This run uses the IHP SG13G2 PDK with a modified .lib file. The gates' delay, capacitance and power values were changed, so the results differ from those of the original IHP SG13G2. The other PDK files (.lef, .gds, wire RC) are unchanged.

`src/rtl/ex_mem_pipe_reg_if.sv`:
```
// ex_mem_pipe_reg_if: valid/ready bus between the EX stage, the EX/MEM register and the MEM stage.
interface ex_mem_pipe_reg_if #(
  parameter int DATA_W = 32,
  parameter int ADDR_W = 5,
  parameter int CTRL_W = 4
);
  logic              in_valid;
  logic              in_ready;
  logic [CTRL_W-1:0] in_ctrl;
  logic [DATA_W-1:0] in_alu_result;
  logic [DATA_W-1:0] in_write_data;
  logic [ADDR_W-1:0] in_write_reg;
  logic              out_valid;
  logic              out_ready;
  logic [CTRL_W-1:0] out_ctrl;
  logic [DATA_W-1:0] out_alu_result;
  logic [DATA_W-1:0] out_write_data;
  logic [ADDR_W-1:0] out_write_reg;
  modport master (
    output in_valid, in_ctrl, in_alu_result, in_write_data, in_write_reg, out_ready,
    input  in_ready, out_valid, out_ctrl, out_alu_result, out_write_data, out_write_reg
  );
  modport slave (
    input  in_valid, in_ctrl, in_alu_result, in_write_data, in_write_reg, out_ready,
    output in_ready, out_valid, out_ctrl, out_alu_result, out_write_data, out_write_reg
  );
endinterface

```
`src/rtl/ex_mem_pipe_reg.sv`:
```
// ex_mem_pipe_reg: EX/MEM pipeline register as a two-entry skid buffer with flush, forwarding tap and stall counter.
module ex_mem_pipe_reg #(
  parameter int DATA_W = 32,
  parameter int ADDR_W = 5,
  parameter int CTRL_W = 4,
  parameter int RW_BIT = 2,
  parameter int CNT_W  = 16
) (
  input  logic             clk,
  input  logic             rst,
  input  logic             flush,
  ex_mem_pipe_reg_if.slave bus,
  output logic             fwd_valid,
  output logic [CNT_W-1:0] stall_cnt
);
  typedef enum logic [1:0] {EMPTY, FULL, SKID} state_t;
  state_t state, state_n;
  logic [CTRL_W-1:0] m_ctrl, s_ctrl;
  logic [DATA_W-1:0] m_alu, s_alu, m_wd, s_wd;
  logic [ADDR_W-1:0] m_wr, s_wr;
  logic take_in, main_from_in, skid_from_in, main_from_skid;
  assign bus.out_valid      = state != EMPTY;
  assign bus.in_ready       = state != SKID;
  assign bus.out_ctrl       = bus.out_valid ? m_ctrl : '0;
  assign bus.out_alu_result = m_alu;
  assign bus.out_write_data = m_wd;
  assign bus.out_write_reg  = m_wr;
  assign fwd_valid = bus.out_valid & bus.out_ctrl[RW_BIT] & (|bus.out_write_reg);
  assign take_in        = bus.in_valid & bus.in_ready & !flush;
  assign main_from_in   = take_in & (state == EMPTY | bus.out_ready);
  assign skid_from_in   = take_in & state == FULL & !bus.out_ready;
  assign main_from_skid = !flush & state == SKID & bus.out_ready;
  always_comb begin
    state_n = flush           ? EMPTY :
              state == EMPTY  ? (bus.in_valid ? FULL : EMPTY) :
              state == FULL   ? (bus.out_ready ? (bus.in_valid ? FULL : EMPTY)
                                               : (bus.in_valid ? SKID : FULL)) :
                                (bus.out_ready ? FULL : SKID);
  end
  always_ff @(posedge clk or posedge rst) begin
    if (rst) begin
      state     <= EMPTY;
      m_ctrl    <= '0;
      m_alu     <= '0;
      m_wd      <= '0;
      m_wr      <= '0;
      s_ctrl    <= '0;
      s_alu     <= '0;
      s_wd      <= '0;
      s_wr      <= '0;
      stall_cnt <= '0;
    end else begin
      state <= state_n;
      if (main_from_in) begin
        m_ctrl <= bus.in_ctrl;
        m_alu  <= bus.in_alu_result;
        m_wd   <= bus.in_write_data;
        m_wr   <= bus.in_write_reg;
      end else if (main_from_skid) begin
        m_ctrl <= s_ctrl;
        m_alu  <= s_alu;
        m_wd   <= s_wd;
        m_wr   <= s_wr;
      end
      if (skid_from_in) begin
        s_ctrl <= bus.in_ctrl;
        s_alu  <= bus.in_alu_result;
        s_wd   <= bus.in_write_data;
        s_wr   <= bus.in_write_reg;
      end
      // counts held cycles regardless of flush; saturates instead of wrapping
      if (bus.out_valid & !bus.out_ready & ~&stall_cnt)
        stall_cnt <= stall_cnt + 1'b1;
    end
  end
endmodule

```
`src/flat_wrapper.sv`:
```
// flat-port wrapper written by rule: the top's interface ports become plain ports
module ex_mem_pipe_reg_flat 
#(
  parameter int DATA_W = 32,
  parameter int ADDR_W = 5,
  parameter int CTRL_W = 4,
  parameter int RW_BIT = 2,
  parameter int CNT_W  = 16
)
  (clk, rst, flush, fwd_valid, stall_cnt, bus_in_valid, bus_in_ctrl, bus_in_alu_result, bus_in_write_data, bus_in_write_reg, bus_out_ready, bus_in_ready, bus_out_valid, bus_out_ctrl, bus_out_alu_result, bus_out_write_data, bus_out_write_reg);
  ex_mem_pipe_reg_if #(.DATA_W(DATA_W), .ADDR_W(ADDR_W), .CTRL_W(CTRL_W)) bus_i ();
  input  logic clk;
  input  logic rst;
  input  logic flush;
  output logic fwd_valid;
  output logic [CNT_W-1:0] stall_cnt;
  input wire logic [$bits(bus_i.in_valid)-1:0] bus_in_valid;
  input wire logic [$bits(bus_i.in_ctrl)-1:0] bus_in_ctrl;
  input wire logic [$bits(bus_i.in_alu_result)-1:0] bus_in_alu_result;
  input wire logic [$bits(bus_i.in_write_data)-1:0] bus_in_write_data;
  input wire logic [$bits(bus_i.in_write_reg)-1:0] bus_in_write_reg;
  input wire logic [$bits(bus_i.out_ready)-1:0] bus_out_ready;
  output wire logic [$bits(bus_i.in_ready)-1:0] bus_in_ready;
  output wire logic [$bits(bus_i.out_valid)-1:0] bus_out_valid;
  output wire logic [$bits(bus_i.out_ctrl)-1:0] bus_out_ctrl;
  output wire logic [$bits(bus_i.out_alu_result)-1:0] bus_out_alu_result;
  output wire logic [$bits(bus_i.out_write_data)-1:0] bus_out_write_data;
  output wire logic [$bits(bus_i.out_write_reg)-1:0] bus_out_write_reg;
  assign bus_i.in_valid = bus_in_valid;
  assign bus_i.in_ctrl = bus_in_ctrl;
  assign bus_i.in_alu_result = bus_in_alu_result;
  assign bus_i.in_write_data = bus_in_write_data;
  assign bus_i.in_write_reg = bus_in_write_reg;
  assign bus_i.out_ready = bus_out_ready;
  assign bus_in_ready = bus_i.in_ready;
  assign bus_out_valid = bus_i.out_valid;
  assign bus_out_ctrl = bus_i.out_ctrl;
  assign bus_out_alu_result = bus_i.out_alu_result;
  assign bus_out_write_data = bus_i.out_write_data;
  assign bus_out_write_reg = bus_i.out_write_reg;
  ex_mem_pipe_reg #(.DATA_W(DATA_W), .ADDR_W(ADDR_W), .CTRL_W(CTRL_W), .RW_BIT(RW_BIT), .CNT_W(CNT_W)) u_core (.clk(clk), .rst(rst), .flush(flush), .bus(bus_i), .fwd_valid(fwd_valid), .stall_cnt(stall_cnt));
endmodule
```
`config.mk`:
```
export PLATFORM = ihp-sg13g2
export DESIGN_NAME = ex_mem_pipe_reg_flat
export DESIGN_NICKNAME = d
export VERILOG_FILES = /design/src/rtl/ex_mem_pipe_reg_if.sv /design/src/rtl/ex_mem_pipe_reg.sv /design/src/flat_wrapper.sv
export SDC_FILE = /design/constraint.sdc
export NUM_CORES = 1
export LEC_CHECK = 0
export ABC_AREA = 1
export BUFFER_PORTS_ARGS = -buffer_cell sg13g2_buf_2
export CELL_PAD_IN_SITES_DETAIL_PLACEMENT = 1
export CELL_PAD_IN_SITES_GLOBAL_PLACEMENT = 1
export CORE_UTILIZATION = 44
export DETAILED_ROUTE_END_ITERATION = 10
export HOLD_SLACK_MARGIN = 0.06
export LIB_FILES = /design/modified/sg13g2_stdcell_typ_1p20V_25C.lib
export PLACE_DENSITY_LB_ADDON = 0.3
export SLEW_MARGIN = 20
export SYNTH_ARGS = -nofsm -noshare
export SYNTH_HDL_FRONTEND = slang
export SYNTH_SLANG_ARGS = --single-unit
export TNS_END_PERCENT = 20
```
`constraint.sdc`:
```
create_clock -name clk -period 4.2 [get_ports clk]
set_input_delay 0.84 -clock clk [delete_from_list [all_inputs] [get_ports clk]]
set_output_delay 0.84 -clock clk [all_outputs]
set_load 0.01 [all_outputs]
```
`ihp-sg13g2_excerpts/config.mk`:
```
# Some lines of ihp-sg13g2/config.mk
# The design's config.mk overrides what is set with ?=.
export DONT_USE_CELLS += \
sg13g2_lgcp_1 \
sg13g2_sighold \
sg13g2_slgcp_1 \
sg13g2_dfrbp_2
export IO_PLACER_V ?= Metal2
export IO_PLACER_H ?= Metal3
export CORE_MARGIN ?= 17.5
export PLACE_DENSITY ?= 0.65
export MIN_ROUTING_LAYER    ?= Metal2
export MAX_ROUTING_LAYER    ?= Metal5
```
`ihp-sg13g2_excerpts/tech.lef`:
```
# Some lines of ihp-sg13g2/lef/sg13g2_tech.lef
LAYER Metal2
  TYPE ROUTING ;
  DIRECTION VERTICAL ;
  PITCH 0.48 ;
  WIDTH 0.20 ;
END Metal2
LAYER Metal3
  TYPE ROUTING ;
  DIRECTION HORIZONTAL ;
  PITCH 0.42 ;
  WIDTH 0.20 ;
END Metal3
LAYER Metal4
  TYPE ROUTING ;
  DIRECTION VERTICAL ;
  PITCH 0.48 ;
  WIDTH 0.20 ;
END Metal4
LAYER Metal5
  TYPE ROUTING ;
  DIRECTION HORIZONTAL ;
  PITCH 0.42 ;
  WIDTH 0.20 ;
END Metal5
# Some lines of ihp-sg13g2/lef/sg13g2_stdcell.lef
SITE CoreSite
  CLASS CORE ;
  SIZE 0.48 BY 3.78 ;
END CoreSite
```
`ihp-sg13g2_excerpts/setRC.tcl`:
```
# Some lines of ihp-sg13g2/setRC.tcl
# kohm/um and pF/um, for estimates until the routed wires are extracted.
set_layer_rc -layer Metal2 -resistance 2.53519E-03 -capacitance 1.69121E-04
set_layer_rc -layer Metal3 -resistance 1.54329E-03 -capacitance 1.82832E-04
set_layer_rc -layer Metal4 -resistance 6.31424E-04 -capacitance 1.66454E-04
set_layer_rc -layer Metal5 -resistance 6.84051E-04 -capacitance 8.57431E-05
set_wire_rc -signal -resistance 2.07259E-03 -capacitance 1.73072E-04
set_wire_rc -clock -resistance 2.48603E-03 -capacitance 1.44812E-04
```
`ihp-sg13g2_excerpts/modified/cells.lib`:
```
/* modified .lib: these are not the original PDK's values */
/* Excerpt of the modified library that the flow read. It holds, for a selection of cell families,
   the type with the most instances after synthesis (run 1). It also covers part of the worst setup
   path after layout (run 1). Delay tables are given for some arcs of that path, cut to the rows and
   columns near its slews and loads. Of an arc's conditions, only those that set its delay on the
   path are kept. Further tables are examples, with their first few index points only. Other cells,
   attributes and tables are omitted. */
/* /design/modified/sg13g2_stdcell_typ_1p20V_25C.lib (modified) */
library (sg13g2_stdcell_typ_1p20V_25C) {
  delay_model : table_lookup;
  capacitive_load_unit (1,pf);
  leakage_power_unit : "1pW";
  time_unit : "1ns";
  voltage_unit : "1V";
  nom_voltage : 1.2;
  power_lut_template (POWER_7x7ds1) {
    variable_1 : input_transition_time;
    variable_2 : total_output_net_capacitance;
  }
  lu_table_template (TIMING_DELAY_7x7ds1) {
    variable_1 : input_net_transition;
    variable_2 : total_output_net_capacitance;
  }
  power_lut_template (passive_POWER_7x1ds1) {
    variable_1 : input_transition_time;
  }
  cell (sg13g2_a21oi_1) {
    area : 9.072;
    cell_leakage_power : 59.528;
    pin (Y) {
      direction : "output";
      function : "!((A1*A2)+B1)";
    }
    pin (A1) {
      direction : "input";
      capacitance : 0.00415921;
    }
    pin (A2) {
      direction : "input";
      capacitance : 0.0042083;
    }
    pin (B1) {
      direction : "input";
      capacitance : 0.00397204;
    }
  }
  cell (sg13g2_a21oi_2) {
    area : 14.5152;
    pin (Y) {
      direction : "output";
      function : "!((A1*A2)+B1)";
      timing () {
        related_pin : "B1";
        timing_sense : negative_unate;
        timing_type : combinational;
        when : "(A1 * !A2)";
        cell_rise (TIMING_DELAY_7x7ds1) {
          index_1 ("0.0186, 0.0966");
          index_2 ("0.001, 0.0468, 0.078");
          values ( \
            "0.0301494, 0.132899, 0.200799", \
            "0.0495407, 0.159326, 0.227401" \
          );
        }
      }
    }
    pin (A1) {
      direction : "input";
      capacitance : 0.008022;
    }
    pin (A2) {
      direction : "input";
      capacitance : 0.00839079;
    }
    pin (B1) {
      direction : "input";
      capacitance : 0.00778335;
    }
  }
  cell (sg13g2_buf_1) {
    area : 7.2576;
    cell_leakage_power : 66.1902;
    pin (X) {
      direction : "output";
      function : "A";
      timing () {
        related_pin : "A";
        timing_sense : positive_unate;
        timing_type : combinational;
        cell_rise (TIMING_DELAY_7x7ds1) {
          index_1 ("0.0186, 0.0966, 0.174, 0.3294, 0.6408");
          index_2 ("0.0234, 0.039, 0.0648");
          values ( \
            "0.126847, 0.17478, 0.253901", \
            "0.164151, 0.212163, 0.291159", \
            "0.187857, 0.235777, 0.314907", \
            "0.222974, 0.270805, 0.349577", \
            "0.273909, 0.321329, 0.400001" \
          );
        }
      }
    }
    pin (A) {
      direction : "input";
      capacitance : 0.00269343;
    }
  }
  cell (sg13g2_dfrbpq_1) {
    area : 48.9888;
    cell_leakage_power : 285.889;
    pin (Q) {
      direction : "output";
      function : "IQ";
      timing () {
        related_pin : "CLK";
        timing_sense : non_unate;
        timing_type : rising_edge;
        cell_rise (TIMING_DELAY_7x7ds1) {
          index_1 ("0.0186, 0.0966, 0.174");
          index_2 ("0.001, 0.0234, 0.039");
          values ( \
            "0.121923, 0.172814, 0.2066", \
            "0.151229, 0.202568, 0.236445", \
            "0.171251, 0.222495, 0.256363" \
          );
        }
      }
    }
    pin (CLK) {
      direction : "input";
      capacitance : 0.00268659;
      internal_power () {
        rise_power (passive_POWER_7x1ds1) {
          index_1 ("0.0186, 0.0966");
          values ( \
            "0.0058548, 0.00565007" \
          );
        }
      }
    }
    pin (D) {
      direction : "input";
      capacitance : 0.00137703;
    }
    pin (RESET_B) {
      direction : "input";
      capacitance : 0.00493406;
    }
    ff (IQ,IQN) {
      clear : "RESET_B'";
      clocked_on : "CLK";
      next_state : "D";
    }
  }
  cell (sg13g2_inv_1) {
    area : 5.4432;
    cell_leakage_power : 46.6224;
    pin (Y) {
      direction : "output";
      function : "!(A)";
      timing () {
        related_pin : "A";
        timing_sense : negative_unate;
        timing_type : combinational;
        cell_fall (TIMING_DELAY_7x7ds1) {
          index_1 ("0.0186, 0.0966, 0.174");
          index_2 ("0.001, 0.0234");
          values ( \
            "0.020878, 0.0757556", \
            "0.0416684, 0.123743", \
            "0.0529271, 0.15949" \
          );
        }
      }
    }
    pin (A) {
      direction : "input";
      capacitance : 0.00318287;
    }
  }
  cell (sg13g2_mux2_1) {
    area : 18.144;
    cell_leakage_power : 179.827;
    pin (X) {
      direction : "output";
      function : "(!S*A0)+(S*A1)";
      timing () {
        related_pin : "A0";
        timing_sense : positive_unate;
        timing_type : combinational;
        cell_rise (TIMING_DELAY_7x7ds1) {
          index_1 ("0.0186, 0.0966");
          index_2 ("0.001, 0.0234");
          values ( \
            "0.074652, 0.141382", \
            "0.108209, 0.175254" \
          );
        }
      }
      internal_power () {
        related_pin : "S";
        rise_power (POWER_7x7ds1) {
          index_1 ("0.0186, 0.0966");
          index_2 ("0.001, 0.0234");
          values ( \
            "0.00471992, 0.00491783", \
            "0.00467242, 0.0048603" \
          );
        }
      }
    }
    pin (A0) {
      direction : "input";
      capacitance : 0.00289177;
    }
    pin (A1) {
      direction : "input";
      capacitance : 0.00299999;
    }
    pin (S) {
      direction : "input";
      capacitance : 0.00525232;
    }
  }
  cell (sg13g2_nand3_1) {
    area : 9.072;
    cell_leakage_power : 75.8508;
    pin (Y) {
      direction : "output";
      function : "!(A*B*C)";
      timing () {
        related_pin : "A";
        timing_sense : negative_unate;
        timing_type : combinational;
        cell_fall (TIMING_DELAY_7x7ds1) {
          index_1 ("0.174, 0.3294");
          index_2 ("0.001, 0.0234");
          values ( \
            "0.0650812, 0.19177", \
            "0.082191, 0.236517" \
          );
        }
      }
      internal_power () {
        related_pin : "C";
        rise_power (POWER_7x7ds1) {
          index_1 ("0.0186, 0.0966, 0.174");
          index_2 ("0.001, 0.0234, 0.039");
          values ( \
            "0.00223524, 0.00224656, 0.00220891", \
            "0.00203345, 0.00214516, 0.00213965", \
            "0.00209037, 0.00209155, 0.00212176" \
          );
        }
      }
    }
    pin (A) {
      direction : "input";
      capacitance : 0.00357091;
    }
    pin (B) {
      direction : "input";
      capacitance : 0.00373177;
    }
    pin (C) {
      direction : "input";
      capacitance : 0.00369417;
    }
  }
  cell (sg13g2_nor2b_1) {
    area : 9.072;
    cell_leakage_power : 78.1548;
    pin (Y) {
      direction : "output";
      function : "!(A+!B_N)";
      timing () {
        related_pin : "A";
        timing_sense : negative_unate;
        timing_type : combinational;
        cell_rise (TIMING_DELAY_7x7ds1) {
          index_1 ("0.0186, 0.0966, 0.174");
          index_2 ("0.001, 0.0234");
          values ( \
            "0.0402671, 0.19162", \
            "0.0664097, 0.23183", \
            "0.0805026, 0.269954" \
          );
        }
      }
    }
    pin (A) {
      direction : "input";
      capacitance : 0.00333277;
    }
    pin (B_N) {
      direction : "input";
      capacitance : 0.00258316;
    }
  }
  cell (sg13g2_o21ai_1) {
    area : 9.072;
    cell_leakage_power : 68.3856;
    pin (Y) {
      direction : "output";
      function : "!((A1+A2)*B1)";
      timing () {
        related_pin : "A1";
        timing_sense : negative_unate;
        timing_type : combinational;
        cell_rise (TIMING_DELAY_7x7ds1) {
          index_1 ("0.0186, 0.0966");
          index_2 ("0.001, 0.0234");
          values ( \
            "0.0634994, 0.212446", \
            "0.0905809, 0.24323" \
          );
        }
      }
    }
    pin (A1) {
      direction : "input";
      capacitance : 0.00455159;
    }
    pin (A2) {
      direction : "input";
      capacitance : 0.00450981;
    }
    pin (B1) {
      direction : "input";
      capacitance : 0.004333;
    }
  }
  cell (sg13g2_xnor2_1) {
    area : 14.5152;
    cell_leakage_power : 124.651;
    pin (Y) {
      direction : "output";
      function : "!(A^B)";
      timing () {
        related_pin : "A";
        timing_sense : non_unate;
        timing_type : combinational;
        cell_rise (TIMING_DELAY_7x7ds1) {
          index_1 ("0.0186, 0.0966, 0.174");
          index_2 ("0.001, 0.0234, 0.039");
          values ( \
            "0.0609236, 0.208785, 0.309509", \
            "0.0917703, 0.244813, 0.345944", \
            "0.110933, 0.275931, 0.377936" \
          );
        }
      }
    }
    pin (A) {
      direction : "input";
      capacitance : 0.00601532;
    }
    pin (B) {
      direction : "input";
      capacitance : 0.00544449;
    }
  }
}
```
The following results are with the modified .lib, not the original.
Cells and area after synthesis (run 1), for the excerpt's cell types

Instances and area:

| cell type        | number | area of all instances (µm²) |
|---|---|---|
| nand3_1          | 169    | 1,533.2 |
| dfrbpq_1         | 164    | 8,034.2 |
| mux2_1           | 68     | 1,233.8 |
| buf_1            | 33     | 239.5 |
| inv_1            | 28     | 152.4 |
| o21ai_1          | 17     | 154.2 |
| xnor2_1          | 8      | 116.1 |
| a21oi_1          | 5      | 45.4 |
| nor2b_1          | 4      | 36.3 |
| a21oi_2          | 1      | 14.5 |
| other types (15) | 205    | 1,785.3 |
| total            | 702    | 13,344.9 |

Cell delays on the worst setup path of the routed design (run 1)

Extracted parasitics: loads include the wires, and delays are computed at the effective capacitance, not at the whole load.

Kind: in2reg
Input arrival: 0.8400 ns

Arc by arc:

| cell type | pins    | edges        | wire delay to the input (ns) | input slew (ns) | fanout | output load (pF) | cell delay (ns) | arrival at the output (ns) |
|---|---|---|---|---|---|---|---|---|
| buf_2     | A -> X  | fall -> fall | 0.0001                       | 0.0002          | 3      | 0.0182           | 0.0829          | 0.9230 |
| a21oi_2   | B1 -> Y | fall -> rise | 0.0002                       | 0.0431          | 4      | 0.0243           | 0.0895          | 1.0126 |
| inv_1     | A -> Y  | rise -> fall | 0.0003                       | 0.0999          | 3      | 0.0137           | 0.0892          | 1.1021 |
| nand2_1   | B -> Y  | fall -> rise | 0.0001                       | 0.0668          | 7      | 0.0365           | 0.1167          | 1.2189 |
| buf_1     | A -> X  | rise -> rise | 0.0003                       | 0.1212          | 5      | 0.0309           | 0.1946          | 1.4138 |
| buf_1     | A -> X  | rise -> rise | 0.0006                       | 0.1454          | 8      | 0.0505           | 0.2614          | 1.6757 |
| buf_1     | A -> X  | rise -> rise | 0.0018                       | 0.2315          | 8      | 0.0430           | 0.2606          | 1.9382 |
| buf_1     | A -> X  | rise -> rise | 0.0006                       | 0.1989          | 8      | 0.0454           | 0.2606          | 2.1994 |
| nand3_1   | A -> Y  | rise -> fall | 0.0008                       | 0.2095          | 1      | 0.0076           | 0.1080          | 2.3082 |
| nand3_1   | A -> Y  | fall -> rise | 0.0001                       | 0.0847          | 1      | 0.0071           | 0.0513          | 2.3596 |

Data arrival time: 2.3597 ns
Data required time: 4.5488 ns
Setup slack: 2.1891 ns

The following results are with the modified .lib, not the original.
==> results of run 1 <==
-- power breakdown --
group          switching, W  internal, W
sequential         0.000147      0.00135
clock              0.000555     0.000996
combinational      0.000224     0.000180
total              0.000926      0.00252
-- layout make-up --
| cell class | count | area (sq um) |
|---|---|---|
| Clock buffer | 53 | 1530 |
| Timing Repair Buffer | 257 | 2180 |
| Fill cell | 1887 | 12900 |
| Inverter | 28 | 152 |
| Multi-Input combinational cell | 465 | 4750 |
| Sequential cell | 164 | 8030 |
-- logic make-up (layout without fill, tap and decap cells) --
group                  after synthesis  after routing  synth area share
AND/OR/NAND/NOR                    361            361             0.234
flip-flops                         164            164             0.602
AO/OA/AOI/OAI                       25             25            0.0179
buffers and inverters               73            338            0.0417
XOR/XNOR                            11             11            0.0120
multiplexers                        68             68            0.0925
-- cells in the mapped netlist, drive strengths merged --
master,n
o21ai,17
nand2b,75
nand3,169
buf,45
nand2,100
xnor2,8
a221oi,1
inv,28
nor3,1
nor2,1
a21oi,6
a22oi,1
nor4,1
nand4,7
dfrbpq,164
mux2,68
nor2b,7
xor2,3
-- stage by stage --
stage | utilization | instances | instance area (sq um) | setup WS [ps]
2_1_floorplan | - | 702 | 13300 | 462
3_3_place_gp | 0.511 | 914 | 15100 | 1810
3_5_place_dp | 0.511 | 914 | 15100 | 1720
4_1_cts | 0.563 | 967 | 16700 | 2160
5_1_grt | 0.563 | 967 | 16700 | 2050
6_report | 0.563 | 967 | 16700 | 2190
-- layer usage --
metal / vias up / track usage / wire, microns
Metal1: 3039 / - / -
Metal2: 2815 / 0.234 / 16800
Metal3: 53 / 0.136 / 12600
Metal4: 3 / 0.00140 / 352
Metal5: - / 0 / 24
-- critical path: cells and delay by family --
| kind | cells | cell delay (ps) |
|---|---|---|
| buffers and inverters | 6 | 1140 |
| AOI/OAI and AO/OA | 1 | 90 |
| and+or+nand+nor | 3 | 280 |
-- how the worst max path moves through the flow --
stage,to,slack [ps]
finish,u_core.bus.out_write_data[31],2190
global route,u_core.bus.out_write_data[31],2050
CTS,fwd_valid,2160
detailed placement,u_core.bus.out_alu_result[25],1720
global placement,u_core.bus.out_write_data[31],1810
floorplan,u_core.bus.out_alu_result[0],460
==> results.md, run 1 <==
* Outcome: finished, violations left
* Failing checks: fanout limit
* Wire length of the first global-routing pass at between 40000 and 50000 microns
* Synth area leader: dfrbpq_1
* WP data required at 4550 ps
* # rows at 45
* Routed wire length at 29800 microns
* Initial drt markers at 183
* CP endpoint kind: register
* Initial antenna violation count at 0
* Hpwl dp at 23100 microns
* Die Y at 209 microns
* Maximum vdd drop at 2.52 mV
* Pins over their fanout limit at 1
* Worst-Margin Slew at about 330 ps
* Routed len/inst at 30.8 microns
* Buffers on Ports at 169
* Critical path class: in2reg
* Worst-path cell chain: buf_2, a21oi_2, inv_1, nand2_1, buf_1, buf_1, buf_1, buf_1, nand3_1, nand3_1
* Net Count, Synth at 780
* Hold WC Path Type: reg2reg
* Post-Syn Area at 13300 sq um
* Die area at between 40000 and 50000 sq um
* Synth Warn # at 1
* TritonCTS Buffers at 49
* Final #Nets at approximately 1000
* RSZ-0062 raised after global routing: no
* Total power at 0.00345 W
* Clock Path Buffers at 3
* Sequential-to-total area share from yosys stat at 0.602
* Ant. Diodes at 0
* FF-to-FF setup slack at 2280 ps
* Startpoint types: primary input
* Hold Worst Slack at 241 ps
* Share of layout cells above drive strength 1 at 0.234
* Clock Latency Late Sink at roughly 440 ps
* Most common cell after layout, fill and taps aside: buf_2
* Pins Over Slew Limit at 0
* Area of the core at 29600 sq um
* Cell at the slowest stage of the critical path: buf_1
* Drt via density at 6.11
* GPL Wtd Cong at approximately 0.55
* Final Critical Period at slightly above 2000 ps
* CTS HTree Levels at 5
* Post-CTS sizing at 0
* Number of global-route vias before repair at between 6000 and 7000
* Final hold violations at 0
* Final period util at 0.479
* FMAX at 497 MHz
* Hold buffers post-CTS at 0
* Max-Cap Viols at 0
* Die X at approximately 210 microns
* Leak at between 700 and 800 nW
* P per Cell Area at about 210 nW/um^2
* Final ANT Viol Nets at 0
* Worst r2r dst: u_core.bus.out_write_data[31]
* Mapped Cells at 702
* Final setup skew at 5.92 ps
* Crit path DAT at 2360 ps
* Critical Path Max Stage Delay at 260 ps
* Post-Syn Area per Cell at 19.0 sq um
* Drt first pass iters at 4
* Hold worst-path end: u_core.bus.out_alu_result[8]
* Layout Area Growth over Synthesis at 24.8%
* # clock sinks at ~160
* DRC viols at 0
* Hold depth at 2
* Post-CTS setup buffers at 0
* CTS tree: built
* Via count at about 5900
* Io pins at 170
* Overflow after GRT at 0
* Most frequent cells in the layout: 172 x buf_2, 169 x nand3_1, 164 x dfrbpq_1
* Most common cell on crit path: buf_1
* Clk slew on worst S/H paths at 30 ps
* Tapcells inserted at 0
* Max-slew headroom at 0.867
* R2r startpoint: u_core.state[1]
* Hold Crit Start: u_core.bus.out_alu_result[8]
* Flops & latches, synth at roughly 160
* Final setup TNS at 0 ps
* Reg2Reg Depth at 10
* Largest net degree at the start of global routing at 17
* Critical path startpoint: bus_out_ready
* Clock Tree Root: buf_8
* Largest cells by area after synthesis: dfrbpq_1 60%, nand3_1 11%, mux2_1 9.2%, nand2_1 5.4%, nand2b_1 5.1%
* Initial Util at 0.452
* Cell variety after synth at 25
* Top cell type's share of synthesized area at 0.602
* Endpoints failing setup at 0
* Crit-path max FO at 8
* GR Util All Layers at 0.0901
Note: power is estimated with default switching activity, not from simulation.
==> run 2: changes to the inputs <==
Clock period 4.2 ns to 2.11 ns, I/O delays scaled along.
The following results are with the modified .lib, not the original.
==> results.md, run 2 (synthesis results as in run 1) <==
* Initial drt markers at 259 (+42%)
* Final ANT Viol Nets at 0 (unchanged)
* Outcome: finished, violations left
* Post-CTS setup buffers at 0 (unchanged)
* P per Cell Area at 409 nW/um^2 (+97%)
* Post-CTS sizing at 0 (unchanged)
* Area of the core at 29600 sq um (unchanged)
* Initial antenna violation count at 0 (unchanged)
* Metal3 Routed Length at 12900 microns (+1.7%)
* Die Y at 209 microns (unchanged)
* Hold WC Path Type: in2reg
* Max-Cap Viols at 0 (unchanged)
* FMAX at 574 MHz
* CP endpoint kind: register
* Seq pwr share at 0.433 (about the same)
* Psw at 0.00184 W (+99%)
* Clock Tree Root: buf_8
* Final Critical Period at between 1500 and 2000 ps
* Number of global-route vias before repair at 6485 (+0.11%)
* WP data required at 2460 ps (-2090 ps)
* Failing checks: fanout limit
* Routed wire length at 30400 microns (+1.9%)
* Worst-Margin Slew at 338 ps (+4.97 ps)
* Clk slew on worst S/H paths at 30 ps (about the same)
* Largest net degree at the start of global routing at 17 (unchanged)
* Hold buffers post-CTS at 0 (unchanged)
* Wire length of the first global-routing pass at 46600 microns (+0.98%)
* GR Util All Layers at 0.0922 (+0.00202)
* Buffers on Ports at 169 (unchanged)
* Leak at 699 nW (-1.1%)
* CTS tree: built
* Final #Nets at 1054 (+1.1%)
* Drt via density at 6.03 (-1.3%)
* Ant. Diodes at 0 (unchanged)
* Endpoints failing setup at 0 (unchanged)
* Metal2 wire length at 17200 microns (+2.2%)
* Startpoint types: register
* Initial Util at 0.452 (unchanged)
* Die area at 43700 sq um (unchanged)
* RSZ-0062 raised after global routing: no
* Crit path DAT at 2090 ps (-270 ps)
* Switching power share of the total at 0.268 (-0.000676)
* Io pins at 170 (unchanged)
* GPL Wtd Cong at 0.535 (-3.0%)
* Pins Over Slew Limit at 0 (unchanged)
* Crit-path max FO at 8 (unchanged)
* Tapcells inserted at 0 (unchanged)
* Clock power frac at 0.448 (-0.002)
* # clock sinks at 164 (unchanged)
* Layout Area Growth over Synthesis at 25.8%
* Most frequent cells in the layout: 175 x buf_2, 169 x nand3_1, 164 x dfrbpq_1
* Clock Path Buffers at 3 (unchanged)
* Critical path class: reg2reg
* Cell Int Power at 0.00503 W (+99%)
* Maximum vdd drop at 5.07 mV (+100%)
* Comb power frac at 0.119 (+0.002)
* Post-layout util at 0.568 (+0.00454)
* Routed len/inst at 31.0 microns (+0.72%)
* Final hold violations at 0 (unchanged)
* Drt first pass iters at 4 (unchanged)
* WL Metal4 at 323 microns (-8.2%)
* Pins over their fanout limit at 1 (unchanged)
* # rows at 45 (unchanged)
* Die X at 209 microns (unchanged)
* Share of layout cells above drive strength 1 at 0.239 (+0.00555)
* Hpwl dp at 23500 microns (+1.6%)
* Overflow after GRT at 0 (unchanged)
* Via count at 5902 (-0.14%)
* Clock Latency Late Sink at 450 ps (about the same)
* Final period util at 0.826
* Final setup skew at 10.2 ps (+4.30 ps)
* DRC viols at 0 (unchanged)
* TritonCTS Buffers at 49 (unchanged)
* Most common cell after layout, fill and taps aside: buf_2
* CTS HTree Levels at 5 (unchanged)
* Max-slew headroom at 0.865 (-0.00198)
* Final setup TNS at 0 ps (unchanged)
## run 2: final timing paths
kind / start / end / slack, ps / cells past startpoint
worst min register to register: u_core.s_ctrl[3] / u_core.s_ctrl[3] / 240 / 2
worst max-delay path: u_core.stall_cnt[0] / u_core.stall_cnt[6] / 370 / 11
max in group asynchronous: rst / u_core.s_alu[18] / 1240 / 5
worst max register to register: u_core.stall_cnt[0] / u_core.stall_cnt[6] / 370 / 11
min in group asynchronous: rst / u_core.s_wd[0] / 370 / 3
worst min-delay path: bus_in_alu_result[21] / u_core.bus.out_alu_result[21] / 160 / 3
## run 2: critical path, cell delays in order, from the launching register on
cell      delay (ps)
dfrbpq_1         210
nand3_1          150
nor2b_1          110
nand4_1          130
nor2b_1          100
nand4_1          120
nor2b_1          140
nand4_1          180
nand2_2          120
buf_1            240
nand3_1          110
nand2_1           50
## run 2: layout make-up
type                            count  area (sq um)
Timing Repair Buffer              268          2310
Fill cell                        1875         12800
Inverter                           28           154
Sequential cell                   164          8030
Multi-Input combinational cell    465          4750
Clock buffer                       53          1530
## run 2: per-layer routing
layer | track usage | share of wire | up-vias
Metal1 | - | - | 3061
Metal2 | 0.241 | 0.57 | 2794
Metal3 | 0.139 | 0.42 | 43
Metal4 | 0 | 0.011 | 4
Metal5 | 0 | 0.00053 | -
## run 2: power groups by stage
stage	sequential (W)	clock [W]	combinational (W)
floorplan	0.00296	0	0.000377
global placement	0.00296	0	0.000789
detailed placement	0.00299	0	0.000829
CTS	0.00298	0.00312	0.000838
global route	0.00303	0.00327	0.000922
finish	0.00297	0.00308	0.000818
## run 2: metrics by stage
step / instance area (sq um) / power (W) / cells / hold WS, ps / worst slack [ps]
finish: 16800 / 0.00687 / 978 / 156 / 367
global route: 16800 / 0.00722 / 978 / 113 / 198
CTS: 16800 / 0.00694 / 978 / 122 / 359
detailed placement: 15300 / 0.00382 / 925 / 234 / 367
global placement: 15300 / 0.00375 / 925 / 227 / 429
floorplan: 13300 / 0.00333 / 702 / 217 / 136
==> run 3: changes to the inputs <==
Clock period 2.11 ns to 1.7 ns, I/O delays scaled along.
The following results are with the modified .lib, not the original.
==> results.md, run 3 (synthesis results as in run 1) <==
* Final Critical Period at 1580 ps (-166 ps)
* RSZ-0062 raised after global routing: yes
* Critical path class: reg2reg
* Uppermost layer routed: Metal4
* # fillers at 1862 (-0.69%)
* Tapcells inserted at 0 (unchanged)
* Metal2 wire length at 18000 microns (+4.8%)
* Final #Nets at 1084 (+2.8%)
* Layout Area Growth over Synthesis at 29.4%
* Drt first pass iters at 4 (unchanged)
* Initial drt markers at 251 (-3.1%)
* Final setup skew at 6.15 ps (-4.07 ps)
* FMAX at 634 MHz (+11%)
* Area of the core at 29600 sq um (unchanged)
* Leak at 671 nW (-4.0%)
* Routed len/inst at 31.1 microns (+0.25%)
* Comb power frac at 0.124 (+0.005)
* Hold Worst Slack at 81.1 ps (-74.6 ps)
* Largest net degree at the start of global routing at 17 (unchanged)
* Overflow after GRT at 0 (unchanged)
* Startpoint types: register
* Most common cell after layout, fill and taps aside: buf_2
* Clock Path Buffers at 3 (unchanged)
* Hold WC Path Type: in2reg
* # clock sinks at 164 (unchanged)
* Cell Int Power at 0.00627 W (+25%)
* GPL Wtd Cong at 0.539 (+0.82%)
* Placed Area at 15300 sq um (+0.45%)
* Drt via density at 6.04 (+0.16%)
* CTS HTree Levels at 5 (unchanged)
* Hpwl dp at 23500 microns (+0.20%)
* Initial Util at 0.452 (unchanged)
* Final setup TNS at 0 ps (unchanged)
* # rows at 45 (unchanged)
* Failing checks: fanout limit
* Crit path DAT at 1930 ps (-160 ps)
* Final hold violations at 0 (unchanged)
* CP endpoint kind: register
* Final ANT Viol Nets at 0 (unchanged)
* Routed wire length at 31400 microns (+3.3%)
* Metal3 Routed Length at 12800 microns (-0.76%)
* Final period util at 0.927 (+0.101)
* Outcome: finished, violations left
* Via count at 6093 (+3.2%)
* Clk slew on worst S/H paths at 30 ps (about the same)
* Share of layout cells above drive strength 1 at 0.240 (+0.000816)
* CTS tree: built
* WP data required at 2050 ps (-410 ps)
* Buffers on Ports at 169 (unchanged)
* Ant. Diodes at 0 (unchanged)
* Wire length of the first global-routing pass at 48300 microns (+3.5%)
* Most frequent cells in the layout: 176 x buf_2, 169 x nand3_1, 164 x dfrbpq_1
* Crit-path max FO at 7 (-1)
* Pins Over Slew Limit at 0 (unchanged)
* Worst-Margin Slew at 349 ps (+10.9 ps)
* Maximum vdd drop at 7.81 mV (+54%)
* P per Cell Area at 496 nW/um^2 (+21%)
* Seq pwr share at 0.430 (-0.003)
* Clock Latency Late Sink at 440 ps (about the same)
* Initial antenna violation count at 0 (unchanged)
* WL Metal4 at 614 microns (+90%)
* GR Util All Layers at 0.0944 (+0.00226)
* Max-slew headroom at 0.861 (-0.00435)
* Pins over their fanout limit at 1 (unchanged)
* Switching power share of the total at 0.268 (about the same)
* Psw at 0.00229 W (+25%)
* Number of global-route vias before repair at 6665 (+2.8%)
* DRC viols at 0 (unchanged)
* Finished Cell Area at 17300 sq um (+2.9%)
* Endpoints failing setup at 0 (unchanged)
* Die X at 209 microns (unchanged)
* Die area at 43700 sq um (unchanged)
* Max-Cap Viols at 0 (unchanged)
* TritonCTS Buffers at 49 (unchanged)
* Clock Tree Root: buf_8
* Clock power frac at 0.446 (-0.002)
* Io pins at 170 (unchanged)
* Die Y at 209 microns (unchanged)
-- run 3: cell count changes in the layout (fill, tap and decap cells not counted), sizes merged --
cell | previous run | this run
buf | 321 | 327
dlygate4sd3 | 0 | 24
-- run 3: final timing paths --
path,from,endpoint,slack [ps],depth (start not counted)
setup / recovery,u_core.stall_cnt[0],u_core.stall_cnt[13],120,10
hold / removal,bus_in_write_data[2],u_core.bus.out_write_data[2],80,3
setup reg to reg,u_core.stall_cnt[0],u_core.stall_cnt[13],120,10
hold reg to reg,u_core.bus.out_alu_result[8],u_core.bus.out_alu_result[8],240,2
max in group asynchronous,rst,u_core.s_wd[24],970,4
min in group asynchronous,rst,u_core.bus.out_write_data[13],300,3
-- run 3: stage by stage --
stage | setup WS (ps) | util | total power, W | std cells
6_report | 124 | 0.584 | 0.00857 | 1008
4_1_cts | 72.7 | 0.580 | 0.00862 | 1000
2_1_floorplan | 334 | - | 0.00413 | 702
3_3_place_gp | 225 | 0.518 | 0.00465 | 930
3_5_place_dp | 90.5 | 0.518 | 0.00474 | 930
5_1_grt | -3.11 | 0.584 | 0.00898 | 1008
-- run 3: repair_timing --
item / in CTS / in global routing
endpoints found under the hold margin: 17 / 7
setup buffers: 0 / 1
hold buffers: 17 / 7
endpoints found under the setup margin: 0 / 8
gates resized for setup: 0 / 3
-- run 3: metal layers --
layer / track usage / vias to the layer above
Metal5: 0 / -
Metal4: 0.000903 / 0
Metal3: 0.140 / 98
Metal2: 0.250 / 2868
Metal1: - / 3127
-- run 3: power by group through the flow --
stage	sequential (W)	combinational [W]	clock [W]
after global placement	0.00366	0.000984	0
after global routing	0.00375	0.00118	0.00404
final	0.00368	0.00106	0.00382
after CTS	0.00369	0.00107	0.00386
after floorplan	0.00366	0.000468	0
after detailed placement	0.00370	0.00103	0
-- run 3: cell type report --
| class | instances | area [sq um] | share of cell area |
|---|---|---|---|
| Clock buffer | 53 | 1530 | 0.0888 |
| Inverter | 28 | 158 | 0.00914 |
| Multi-Input combinational cell | 465 | 4760 | 0.276 |
| Sequential cell | 164 | 8030 | 0.465 |
| Timing Repair Buffer | 298 | 2780 | 0.161 |
-- run 3: critical path, stage by stage, from the launching register on --
cell	delay (ps)
dfrbpq_1	200
nand4_1	160
nor2b_2	130
nand4_1	150
nor2b_2	130
nand4_1	160
nor2b_2	120
nand4_1	160
buf_1	180
nand3_1	50
nand2_1	40
